==> src/rtl/key_debounce_pkg.sv <==
// Purpose: shared helpers for the key_debounce block.
// Contents: counter-width function used to size the stability counter.
// Used by: key_debounce (filter counter width).
package key_debounce_pkg;

    // Width needed to hold 0..stable, never less than one bit.
    function automatic int cnt_width(input int stable);
        int w;
        w = $clog2(stable + 1);
        return (w < 1) ? 1 : w;
    endfunction

endpackage

==> src/rtl/key_debounce_sync_ff.sv <==
// Purpose: N-stage shift synchroniser for a single asynchronous bit.
// Ports: i_clk sampling clock, i_rst async active-high reset, i_d raw bit,
//        o_q synchronised bit (last stage); flops reset to RST_VAL.
module sync_ff #(
    parameter int   N       = 2,
    parameter logic RST_VAL = 1'b0
) (
    input  logic i_clk,
    input  logic i_rst,
    input  logic i_d,
    output logic o_q
);

    logic [N-1:0] r_chain;

    always_ff @(posedge i_clk or posedge i_rst) begin
        if (i_rst) begin
            r_chain <= {N{RST_VAL}};
        end else begin
            r_chain <= {r_chain[N-2:0], i_d};
        end
    end

    assign o_q = r_chain[N-1];

endmodule

==> src/rtl/key_debounce.sv <==
// Purpose: debounce one mechanical push-button sampled on a slow clock.
// Ports: clk sampling clock, rst_n async reset (active HIGH despite the name),
//        key raw level, key_debounced registered level after the stability filter.
module key_debounce
    import key_debounce_pkg::*;
#(
    parameter int   SYNC_STAGES   = 2,
    parameter int   STABLE_CYCLES = 2,
    parameter logic IDLE_LEVEL    = 1'b0
) (
    input  logic clk,
    input  logic rst_n,
    input  logic key,
    output logic key_debounced
);

    localparam int               CNT_W   = cnt_width(STABLE_CYCLES);
    localparam logic [CNT_W-1:0] CNT_MAX = CNT_W'(STABLE_CYCLES - 1);

    logic             w_key_s;
    logic [CNT_W-1:0] r_cnt;
    logic [CNT_W-1:0] w_cnt_nxt;
    logic             r_out;
    logic             w_out_nxt;

    sync_ff #(
        .N       (SYNC_STAGES),
        .RST_VAL (IDLE_LEVEL)
    ) u_sync (
        .i_clk (clk),
        .i_rst (rst_n),
        .i_d   (key),
        .o_q   (w_key_s)
    );

    // Count consecutive samples that disagree with the output; any agreeing
    // sample restarts the count, so a bounce train never accumulates.
    always_comb begin
        w_cnt_nxt = r_cnt;
        w_out_nxt = r_out;
        if (w_key_s == r_out) begin
            w_cnt_nxt = '0;
        end else if (r_cnt == CNT_MAX) begin
            w_out_nxt = w_key_s;
            w_cnt_nxt = '0;
        end else begin
            w_cnt_nxt = r_cnt + 1'b1;
        end
    end

    always_ff @(posedge clk or posedge rst_n) begin
        if (rst_n) begin
            r_cnt <= '0;
            r_out <= IDLE_LEVEL;
        end else begin
            r_cnt <= w_cnt_nxt;
            r_out <= w_out_nxt;
        end
    end

    assign key_debounced = r_out;

endmodule

==> config.mk <==
export PLATFORM = asap7
export DESIGN_NAME = key_debounce
export DESIGN_NICKNAME = d
export VERILOG_FILES = /design/src/rtl/key_debounce_pkg.sv /design/src/rtl/key_debounce_sync_ff.sv /design/src/rtl/key_debounce.sv
export SDC_FILE = /design/constraint.sdc
export NUM_CORES = 1
export LEC_CHECK = 0
export BUFFER_PORTS_ARGS = -buffer_cell BUFx4_ASAP7_75t_R
export CORE_AREA = 3 3 7.1 7.3
export CORNER = BC
export CTS_BUF_LIST = BUFx4_ASAP7_75t_R BUFx8_ASAP7_75t_R BUFx16f_ASAP7_75t_R
export DETAILED_ROUTE_END_ITERATION = 6
export DIE_AREA = 0 0 10.1 10.3
export RECOVER_POWER = 50
export SLEW_MARGIN = 20
export SYNTH_ARGS = -nofsm -noshare
export SYNTH_HDL_FRONTEND = slang
export SYNTH_SLANG_ARGS = --single-unit
==> constraint.sdc <==
# times in ps, capacitances in fF
create_clock -name clk -period 125 [get_ports clk]
set_clock_uncertainty 15 [all_clocks]
set_input_delay 25 -clock clk [delete_from_list [all_inputs] [get_ports clk]]
set_output_delay 25 -clock clk [all_outputs]
set_load 10 [all_outputs]
==> key figures, run 1 <==
Detailed routing
  • DR pass1 iterations: 2
  • Residual DRC count: 0
  • Initial DRC count: 2
  • Vias/cell: 2.78
  • Total number of vias: 175
  • Post-route ant nets: 0
  • DRT Wirelength: 40 um
  • Wire length per cell: 0.635 um

Timing
  • Min Tclk post-route: 145 ps
  • Max Transition Viols Final: 0
  • Measured slew at the worst slew-check pin: 29.6 ps
  • Final worst slack: -19.8 ps
  • Max Clk Rate: 6910 MHz
  • Slew HR: 90.7%
  • RSZ-0062 raised after global routing: yes
  • Final setup viols: 1
  • Period utilisation layout: 116%
  • Hold Violations, Final: 0

Floorplan
  • Ports: 4
  • Die H: 10.3 um
  • Initial Util: 17.1%
  • Die Area: 104 um^2
  • Die W: 10.1 um
  • Core Area: 16.4 um^2
  • # rows: 15

Synthesis
  • FF+latch count, synth: 5
  • Area contributors post-synth: DFFASRHQNx1 68%, INVx1 7.8%, XOR2x1 6.3%, AND3x2 3.6%, OA21x2 3.6%
  • Main combinational cell family by area after synthesis: simple AND/OR/NAND/NOR gates
  • Post-synthesis average cell area: 0.165 um^2
  • Post-Syn Instances: 17
  • Compound-cell area share of the yosys netlist: 3.65%
  • Simple-gate portion of the synthesized area: 13.0%
  • Post-Syn Area: 2.80 um^2
  • Yosys warning count: 1
  • XOR/XNOR share of the synthesized area: 6.25%
  • Synth area leader: DFFASRHQNx1
  • Top cell type's share of synthesized area: 67.7%
  • Adder-cell share of the synthesized area: 0%
  • Seq/Total Area, Yosys: 67.7%
  • Synth cell types: 9

Critical path
  • CP arrival: 105 ps
  • CP Class: reg -> out
  • CP peak stage delay: 42 ps
  • Worst Path Buf+Inv: 2
  • Critical path's slowest cell: DFFASRHQNx1
  • RR Endpoint: r_cnt[1]
  • CP top delay family: flip-flops
  • WP data required: 85 ps
  • Worst R2R Path Depth: 3
  • CP startpoint: key_debounced
  • Peak fanout along the critical path: 2
  • Reg2reg start: key_debounced
  • FF-to-FF setup slack: 0.7 ps
  • Critical Path End: key_debounced
  • Crit path cell chain: INVx1 -> BUFx6f
  • CP Launch Type: flip-flop
  • Critical Path Sink Type: primary output
  • Crit path depth: 2

Finish
  • Post-Layout Cell Count: 63
  • Nets: 37
  • Most common cell after layout, fill and taps aside: BUFx4
  • Post-route cell area: 4.99 um^2
  • Ratio of cells with drive above 1 in the final layout: 45.5%
  • Area Growth Syn to Fin: 78.1%
  • # fillers: 89
  • Most frequent cells in the layout: 6 x BUFx4, 5 x INVx1, 5 x DFFASRHQNx1, 5 x TIEHIx1, 4 x BUFx2
  • N_diodes: 0

Place
  • Dpl ws: 1.75 ps
  • GPL Wtd Cong: 0.431
  • Buffers on Ports: 3
  • Post-DP Area: 4.16 um^2
  • Inst Count DP: 54
  • Post-DP HPWL: 32.9 um

Clock tree
  • Clock root cell: BUFx4
  • H-tree depth: 1
  • Clock Pin Slew Worst Setup and Hold Paths: 8 ps
  • TritonCTS Sinks: 5
  • Worst skew pair latency: 33 ps
  • CTS tree: done
  • Clock Tree Buf Depth: 2
  • CTS buffer count: 3

Min path
  • Hold Path Depth: 3
  • Worst hold-check path type: in -> reg

Power
  • Switching share of power: 29.9%
  • Static Leak: 2.06 nW
  • Clock Power Share: 35.9%
  • Total Power: 0.000277 W
  • Pint: 0.000194 W
  • Comb pwr share: 35.7%
  • Psw: 0.0000830 W
  • Flop pwr share: 28.4%
  • Maximum vdd drop: 9.95 mV
  • Power Dens Cells: 55600 mW/mm^2

GRT
  • Vias in the first global route: 188
  • First-pass GRT wire length: 72 um
  • Gr ovfl total: 0
  • Gr usage total: 0.665%
  • Largest net degree at the start of global routing: 6

Outcome
  • Status: complete, but fails checks
  • Violated checks: negative setup slack

Job
  • Maxcap violations: 0
## Yosys cell counts, drive strengths merged
cell type / n
INV: 5
AND3: 2
XOR2: 1
AND2: 1
OA21: 1
NOR2: 1
DFFASRHQN: 5
TIEHI: 1
## per-layer routing
metal	up-vias	wire length, um	GRT usage (%)
M3	9	13	0.823
M2	89	12	0.771
M4	5	11	1.22
M6	0	0	0
M1	72	-	-
M5	0	2	0.684
M7	-	0	0
## metrics by stage
stage / setup TNS (ps) / utilization, % / hold slack [ps]
2_1_floorplan: 0 / - / 0.0282
3_3_place_gp: 0 / 25.3 / 16.1
3_5_place_dp: 0 / 25.3 / 16.4
4_1_cts: -20.3 / 30.4 / 4.53
5_1_grt: -24.6 / 30.4 / 5.02
6_report: -19.8 / 30.4 / 5.04
## registers in the layout (all words and copies together) (netlist names)
signal,cells
key_debounced,1
r_cnt,2
u_sync.r_chain,2
## repair_timing
item | in CTS | in global routing
resized for setup | 2 | 0
hold endpoints to repair | 6 | 0
hold buffers | 4 | 0
endpoints found under the setup margin | 1 | 2
setup buffers | 1 | 0
## final cells by class
type / count / area [um^2] / share of cell area, %
sequential: 5 / 1.90 / 38.0
tap: 30 / 0.875 / 17.5
timing repair buffer: 8 / 0.729 / 14.6
multi-input combinational: 6 / 0.642 / 12.9
clock buffer: 4 / 0.408 / 8.19
inverter: 5 / 0.219 / 4.39
tie: 5 / 0.219 / 4.39
## worst min-delay path, stage by stage
cell	delay (ps)
BUFx2	10
BUFx4	17
BUFx2	13
## how the worst min path moves through the flow
stage	from	endpoint	slack, ps
global route	key	u_sync.r_chain[0]	5
global placement	u_sync.r_chain[0]	u_sync.r_chain[1]	16
CTS	key	u_sync.r_chain[0]	5
finish	key	u_sync.r_chain[0]	5
detailed placement	key	u_sync.r_chain[0]	16
floorplan	key	u_sync.r_chain[0]	0.03
## power groups by stage
stage	Clock, W	Combinational (W)	Sequential (W)
after global routing	0.000104	0.000103	0.0000797
after CTS	0.000101	0.000100	0.0000789
after global placement	0	0.0000780	0.0000834
after detailed placement	0	0.0000783	0.0000836
final	0.0000995	0.0000992	0.0000788
after floorplan	0	0.0000614	0.0000824
## cell families after synthesis
| logic type | Yosys count |
|---|---|
| xor gates and xnor gates | 1 |
| buffers and inverters | 5 |
| AOI/OAI and AO/OA | 1 |
| other | 1 |
| DFF | 5 |
| and+or+nand+nor | 4 |
No activity file was read; power rests on OpenSTA's default activity.
==> run 2: changes to the inputs <==
--- a/config.mk
+++ b/config.mk
@@ -6,13 +6,15 @@
 export NUM_CORES = 1
 export LEC_CHECK = 0
 export BUFFER_PORTS_ARGS = -buffer_cell BUFx4_ASAP7_75t_R
-export CORE_AREA = 3 3 7.1 7.3
+export CORE_AREA = 1.2 1.2 5.3 5.5
 export CORNER = BC
 export CTS_BUF_LIST = BUFx4_ASAP7_75t_R BUFx8_ASAP7_75t_R BUFx16f_ASAP7_75t_R
 export DETAILED_ROUTE_END_ITERATION = 6
-export DIE_AREA = 0 0 10.1 10.3
+export DIE_AREA = 0 0 6.5 6.7
 export RECOVER_POWER = 50
 export SLEW_MARGIN = 20
 export SYNTH_ARGS = -nofsm -noshare
 export SYNTH_HDL_FRONTEND = slang
+export SYNTH_HIERARCHICAL = 1
+export SYNTH_MINIMUM_KEEP_SIZE = 0
 export SYNTH_SLANG_ARGS = --single-unit
==> key figures, run 2 <==
Outcome
  • Status: complete, but fails checks
  • Violated checks: negative setup slack

Timing
  • Slew HR: 90.4% (-0.34 points)
  • Hold Violations, Final: 0 (unchanged)
  • Max Clk Rate: 6940 MHz (+0.44%)
  • Max Transition Viols Final: 0 (unchanged)
  • Period utilisation layout: 115% (-0.51 points)
  • Setup TNS: -23.0 ps (-3.18 ps)
  • Final setup viols: 3 (+2)
  • Final worst slack: -19.2 ps (+0.635 ps)
  • RSZ-0062 raised after global routing: yes
  • Min Tclk post-route: 144 ps (-0.635 ps)
  • Measured slew at the worst slew-check pin: 30.7 ps (+1.08 ps)

Clock tree
  • Clock Pin Slew Worst Setup and Hold Paths: 8 ps (about the same)
  • H-tree depth: 1 (unchanged)
  • Worst skew pair latency: 33 ps (about the same)
  • TritonCTS Sinks: 5 (unchanged)
  • Clock root cell: BUFx4
  • CTS buffer count: 3 (unchanged)
  • Clock Tree Buf Depth: 2 (unchanged)
  • CTS tree: done

GRT
  • Largest net degree at the start of global routing: 5 (-1)
  • Gr ovfl total: 0 (unchanged)
  • Vias in the first global route: 170 (-9.6%)
  • First-pass GRT wire length: 57 um (-21%)
  • Gr usage total: 1.30% (+0.63 points)

Detailed routing
  • Residual DRC count: 0 (unchanged)
  • Post-route ant nets: 0 (unchanged)
  • Total number of vias: 180 (+2.9%)
  • Vias/cell: 2.77 (-0.31%)
  • Initial DRC count: 5 (+3)
  • Wire length per cell: 0.508 um (-20%)
  • DRT Wirelength: 33 um (-18%)
  • DR pass1 iterations: 2 (unchanged)

Finish
  • Nets: 39 (+5.4%)
  • Most common cell after layout, fill and taps aside: BUFx4
  • Post-Layout Cell Count: 65 (+3.2%)
  • Final core occ: 31.7% (+1.3 points)
  • Ratio of cells with drive above 1 in the final layout: 54.3% (+8.8 points)
  • Area Growth Syn to Fin: 74.1%
  • N_diodes: 0 (unchanged)
  • Post-route cell area: 5.21 um^2 (+4.4%)
  • Most frequent cells in the layout: 6 x BUFx4, 5 x DFFASRHQNx1, 5 x TIEHIx1

Synthesis
  • XOR/XNOR share of the synthesized area: 5.85% (-0.40 points)
  • Top cell type's share of synthesized area: 63.4% (-4.3 points)
  • Post-synthesis average cell area: 0.157 um^2 (-4.5%)
  • Main combinational cell family by area after synthesis: simple AND/OR/NAND/NOR gates
  • Most instantiated library cell after synthesis: DFFASRHQNx1
  • Post-synth top cells: 5 x DFFASRHQNx1, 3 x INVx1, 3 x INVx3, 2 x AND2x2, 2 x TIEHIx1
  • Synth area leader: DFFASRHQNx1
  • Yosys warning count: 33 (+32)
  • Fraction of registers with async set/reset: 100% (unchanged)
  • Area contributors post-synth: DFFASRHQNx1 63%, INVx3 7.3%, AND2x2 5.9%, XNOR2x1 5.9%, INVx1 4.4%
  • Post-Syn Instances: 19 (+2)
  • Synth cell types: 9 (unchanged)
  • Adder-cell share of the synthesized area: 0% (unchanged)
  • FF+latch count, synth: 5 (unchanged)
  • Seq/Total Area, Yosys: 63.4% (-4.3 points)
  • Ys flop type: DFFASRHQNx1
  • Compound-cell area share of the yosys netlist: 3.90% (+0.26 points)
  • Simple-gate portion of the synthesized area: 12.2% (-0.83 points)
  • Post-Syn Area: 2.99 um^2 (+6.8%)

Power
  • Static Leak: 2.24 nW (+9.1%)
  • Power Dens Cells: 55400 mW/mm^2 (-0.52%)
  • Maximum vdd drop: 13.9 mV (+39%)

Place
  • Post-DP HPWL: 28.7 um (-13%)
  • Inst Count DP: 56 (+3.7%)
  • Buffers on Ports: 3 (unchanged)
  • Post-DP Area: 4.40 um^2 (+6.0%)
  • GPL Wtd Cong: 0.448 (+3.9%)

Critical path
  • Critical Path Sink Type: primary output
  • CP arrival: 104 ps (about the same)
  • CP Launch Type: flip-flop
  • Reg2reg start: key_debounced
  • Worst R2R Path Depth: 3 (unchanged)
  • Peak fanout along the critical path: 2 (unchanged)
  • RR Endpoint: r_cnt[1]
  • CP Class: reg -> out
  • FF-to-FF setup slack: -3 ps (-4 ps)
  • WP data required: 85 ps (about the same)

Floorplan
  • Die H: 6.70 um (-35%)
  • Die W: 6.50 um (-36%)
  • Die Area: 43.6 um^2 (-58%)
  • Initial Util: 18.2% (+1.2 points)
  • Ports: 4 (unchanged)
  • Core Area: 16.4 um^2 (unchanged)
  • # rows: 15 (unchanged)

Job
  • Maxcap violations: 0 (unchanged)

Min path
  • Worst hold-check path type: in -> async
run 2: changes by cell type in the layout (fill, tap and decap cells not counted):
cell and delta:
INVx3 +2, NOR2x1 -1, AND2x2 +1, OA21x2 -1
INVx1 -2, BUFx3 +1, XOR2x1 -1, OAI21x1 +1
AND3x1 -1, OR3x1 +1, XNOR2x1 +1, INVx2 +1
run 2: cell type report:
| cell class | count | area, um^2 |
|---|---|---|
| clock buffer | 4 | 0.408 |
| tap | 30 | 0.875 |
| inverter | 6 | 0.335 |
| timing repair buffer | 9 | 0.816 |
| tie | 5 | 0.219 |
| sequential | 5 | 1.90 |
| multi-input combinational | 6 | 0.656 |
| fill | 76 | 11.2 |
run 2: cell families (layout without fill, tap and decap cells):
| family | count (synthesis) | in the layout |
|---|---|---|
| simple gates | 4 | 4 |
| xor+xnor | 1 | 1 |
| other cells | 2 | 5 |
| flops | 5 | 5 |
| compound gates | 1 | 1 |
| buf+inv | 6 | 19 |
run 2: critical path, stage by stage, from the launching register on:
cell and delay [ps]:
DFFASRHQNx1 45, INVx2 9, BUFx6f 16
run 2: how the worst max path moves through the flow:
stage                  start       endpoint  slack (ps)
2_1_floorplan  key_debounced       r_cnt[1]           4
3_3_place_gp   key_debounced  key_debounced           2
3_5_place_dp   key_debounced  key_debounced           2
4_1_cts        key_debounced  key_debounced         -19
5_1_grt        key_debounced  key_debounced         -22
6_report       key_debounced  key_debounced         -19
run 2: per-layer routing:
| layer | track usage, % | up-vias | routed length [um] |
|---|---|---|---|
| M7 | 0 | - | 0 |
| M6 | 0 | 0 | 0 |
| M5 | 1.85 | 0 | 2 |
| M4 | 1.65 | 5 | 6 |
| M3 | 1.45 | 11 | 13 |
| M2 | 1.89 | 88 | 10 |
| M1 | - | 76 | - |
run 2: per-stage QoR:
stage / total power, W / hold slack [ps] / setup WS [ps]
final: 0.000288 / 4.38 / -19.2
after global routing: 0.000297 / 4.71 / -21.6
after CTS: 0.000290 / 4.32 / -19.1
after detailed placement: 0.000172 / 14.4 / 2.14
after global placement: 0.000172 / 14.3 / 2.28
after floorplan: 0.000146 / -4.33 / 4.45
run 2: where the power goes:
| group | leakage (nW) | switching, W | internal [W] |
|---|---|---|---|
| clock network | 0.304 | 0.0000238 | 0.0000755 |
| registers | 0.574 | 0.0000131 | 0.0000688 |
| logic | 1.37 | 0.0000495 | 0.0000574 |
run 2: what timing repair did:
action / in CTS / in global routing
gates resized for setup: 2 / 0
hold buffers: 4 / 0
setup endpoints to repair: 1 / 4
hold endpoints to repair: 6 / 0
gates cloned: 0 / 0
setup buffers: 1 / 0
pin swaps: 1 / 0
==> run 3: changes to the inputs <==
--- a/config.mk
+++ b/config.mk
@@ -8,7 +8,7 @@
 export BUFFER_PORTS_ARGS = -buffer_cell BUFx4_ASAP7_75t_R
 export CORE_AREA = 1.2 1.2 5.3 5.5
 export CORNER = BC
-export CTS_BUF_LIST = BUFx4_ASAP7_75t_R BUFx8_ASAP7_75t_R BUFx16f_ASAP7_75t_R
+export CTS_BUF_LIST = BUFx8_ASAP7_75t_R BUFx16f_ASAP7_75t_R
 export DETAILED_ROUTE_END_ITERATION = 6
 export DIE_AREA = 0 0 6.5 6.7
 export RECOVER_POWER = 50
@@ -18,3 +18,4 @@
 export SYNTH_HIERARCHICAL = 1
 export SYNTH_MINIMUM_KEEP_SIZE = 0
 export SYNTH_SLANG_ARGS = --single-unit
+export TNS_END_PERCENT = 1
==> key figures, run 3 (same netlist as run 2, synthesis figures left out) <==
Finish
  • Post-Layout Cell Count: 65 (unchanged)
  • Post-route cell area: 5.37 um^2 (+3.1%)
  • Ratio of cells with drive above 1 in the final layout: 51.4% (-2.9 points)
  • Nets: 39 (unchanged)
  • Most frequent cells in the layout: 5 x DFFASRHQNx1, 5 x TIEHIx1, 4 x INVx1, 4 x BUFx2, 3 x BUFx8
  • Area Growth Syn to Fin: 79.5%
  • # fillers: 79 (+3.9%)
  • N_diodes: 0 (unchanged)

Detailed routing
  • Initial DRC count: 0 (-5)
  • Vias/cell: 2.78 (+0.56%)
  • Wire length per cell: 0.523 um (+3.0%)
  • Post-route ant nets: 0 (unchanged)
  • Total number of vias: 181 (+0.56%)
  • DRT Wirelength: 34 um (+3.0%)
  • DR pass1 iterations: 1 (-1)
  • Residual DRC count: 0 (unchanged)

Place
  • GPL Wtd Cong: 0.448 (unchanged)
  • Inst Count DP: 56 (unchanged)
  • Post-DP Area: 4.40 um^2 (unchanged)
  • Post-DP HPWL: 28.7 um (unchanged)
  • Buffers on Ports: 3 (unchanged)
  • Dpl ws: 2.14 ps (unchanged)

Clock tree
  • CTS buffer count: 3 (unchanged)
  • H-tree depth: 1 (unchanged)
  • CTS tree: done
  • Clock Pin Slew Worst Setup and Hold Paths: 7 ps (about the same)
  • Worst skew pair latency: 31 ps (-3 ps)
  • Clock root cell: BUFx8
  • TritonCTS Sinks: 5 (unchanged)
  • Clock Tree Buf Depth: 2 (unchanged)

GRT
  • Gr usage total: 1.25% (-0.051 points)
  • Vias in the first global route: 167 (-1.8%)
  • Largest net degree at the start of global routing: 5 (unchanged)
  • M2 global-route usage: 1.89% (unchanged)
  • GR Layer Usage M4: 1.65% (unchanged)
  • Gr ovfl total: 0 (unchanged)
  • First-pass GRT wire length: 56 um (-1.8%)
  • M3 Usage GRT: 1.45% (unchanged)
  • GRT busiest layer: M2

Timing
  • Hold Violations, Final: 0 (unchanged)
  • Max Clk Rate: 7070 MHz (+2.0%)
  • WHS: 7.35 ps (+2.97 ps)
  • Setup TNS: -20.8 ps (+2.22 ps)
  • Slew HR: 90.2% (-0.18 points)
  • Max Transition Viols Final: 0 (unchanged)
  • Final worst slack: -16.4 ps (+2.79 ps)
  • Period utilisation layout: 113% (-2.2 points)
  • Min Tclk post-route: 141 ps (-2.79 ps)
  • Final setup viols: 3 (unchanged)
  • RSZ-0062 raised after global routing: yes
  • Measured slew at the worst slew-check pin: 31.3 ps (+0.564 ps)

Critical path
  • CP arrival: 101 ps (-3 ps)
  • CP Launch Type: flip-flop
  • Peak fanout along the critical path: 2 (unchanged)
  • FF-to-FF setup slack: -3 ps (about the same)
  • RR Endpoint: r_cnt[1]
  • Critical Path Sink Type: primary output
  • Crit path cell chain: INVx2 -> BUFx6f
  • CP Class: reg -> out
  • Worst R2R Path Depth: 3 (unchanged)
  • CP top delay family: flip-flops
  • WP data required: 85 ps (about the same)
  • Reg2reg start: key_debounced
  • Worst Path Buf+Inv: 2 (unchanged)
  • CP peak stage delay: 45 ps (about the same)
  • Critical path's slowest cell: DFFASRHQNx1

Floorplan
  • Core Area: 16.4 um^2 (unchanged)
  • Ports: 4 (unchanged)
  • # rows: 15 (unchanged)
  • Die H: 6.70 um (unchanged)
  • Die Area: 43.6 um^2 (unchanged)
  • Initial Util: 18.2% (unchanged)
  • Die W: 6.50 um (unchanged)

Outcome
  • Violated checks: negative setup slack
  • Status: complete, but fails checks

Power
  • Power Dens Cells: 61000 mW/mm^2 (+10%)
  • Maximum vdd drop: 13.2 mV (-4.8%)
  • Static Leak: 2.41 nW (+7.5%)

Min path
  • Worst hold-check path type: in -> async

Job
  • Maxcap violations: 0 (unchanged)
run 3: changes by cell type in the layout (fill, tap and decap cells not counted):
cell	delta
BUFx4	-4
BUFx8	+3
INVx1	+1
run 3: tightest hold or removal path, cell delays in order:
cell	delay [ps]
BUFx2	10
BUFx4	17
BUFx2	13
INVx1	8
run 3: metrics by stage:
step                      util, %  power (W)
after floorplan                 -   0.000146
after global placement       26.8   0.000172
after detailed placement     26.8   0.000172
after CTS                    32.9   0.000328
after global routing         32.7   0.000335
final                        32.7   0.000327
run 3: per-layer routing:
layer  vias to the layer above  wire length (um)
M5                           0                 2
M6                           0                 0
M3                           8                13
M1                          76                 -
M4                           2                 7
M7                           -                 0
M2                          95                10
run 3: where the power goes:
part	internal, W	total [W]	switching (W)
logic	0.0000574	0.000107	0.0000496
clock network	0.000110	0.000138	0.0000282
registers	0.0000690	0.0000823	0.0000134
run 3: timing repair:
item,CTS,global route
endpoints found under the hold margin,6,0
hold buffers,4,0
pin swaps,1,0
setup buffers,1,0
resized for setup,2,0
setup endpoints to repair,1,3
gates cloned,0,0
run 3: area by class of cell:
class	count	area, um^2	area share, %
Inverter	6	0.335	6.25
Tie cell	5	0.219	4.08
Sequential cell	5	1.90	35.3
Tap cell	30	0.875	16.3
Multi-Input combinational cell	6	0.656	12.2
Clock inverter	1	0.0437	0.815
Clock buffer	3	0.525	9.78
Timing Repair Buffer	9	0.816	15.2
run 3: worst max-delay path by stage:
stage	startpoint	end	cells past startpoint
after detailed placement	key_debounced	key_debounced	2
after global routing	key_debounced	key_debounced	2
final	key_debounced	key_debounced	2
after CTS	key_debounced	key_debounced	2
after floorplan	key_debounced	r_cnt[1]	2
after global placement	key_debounced	key_debounced	2
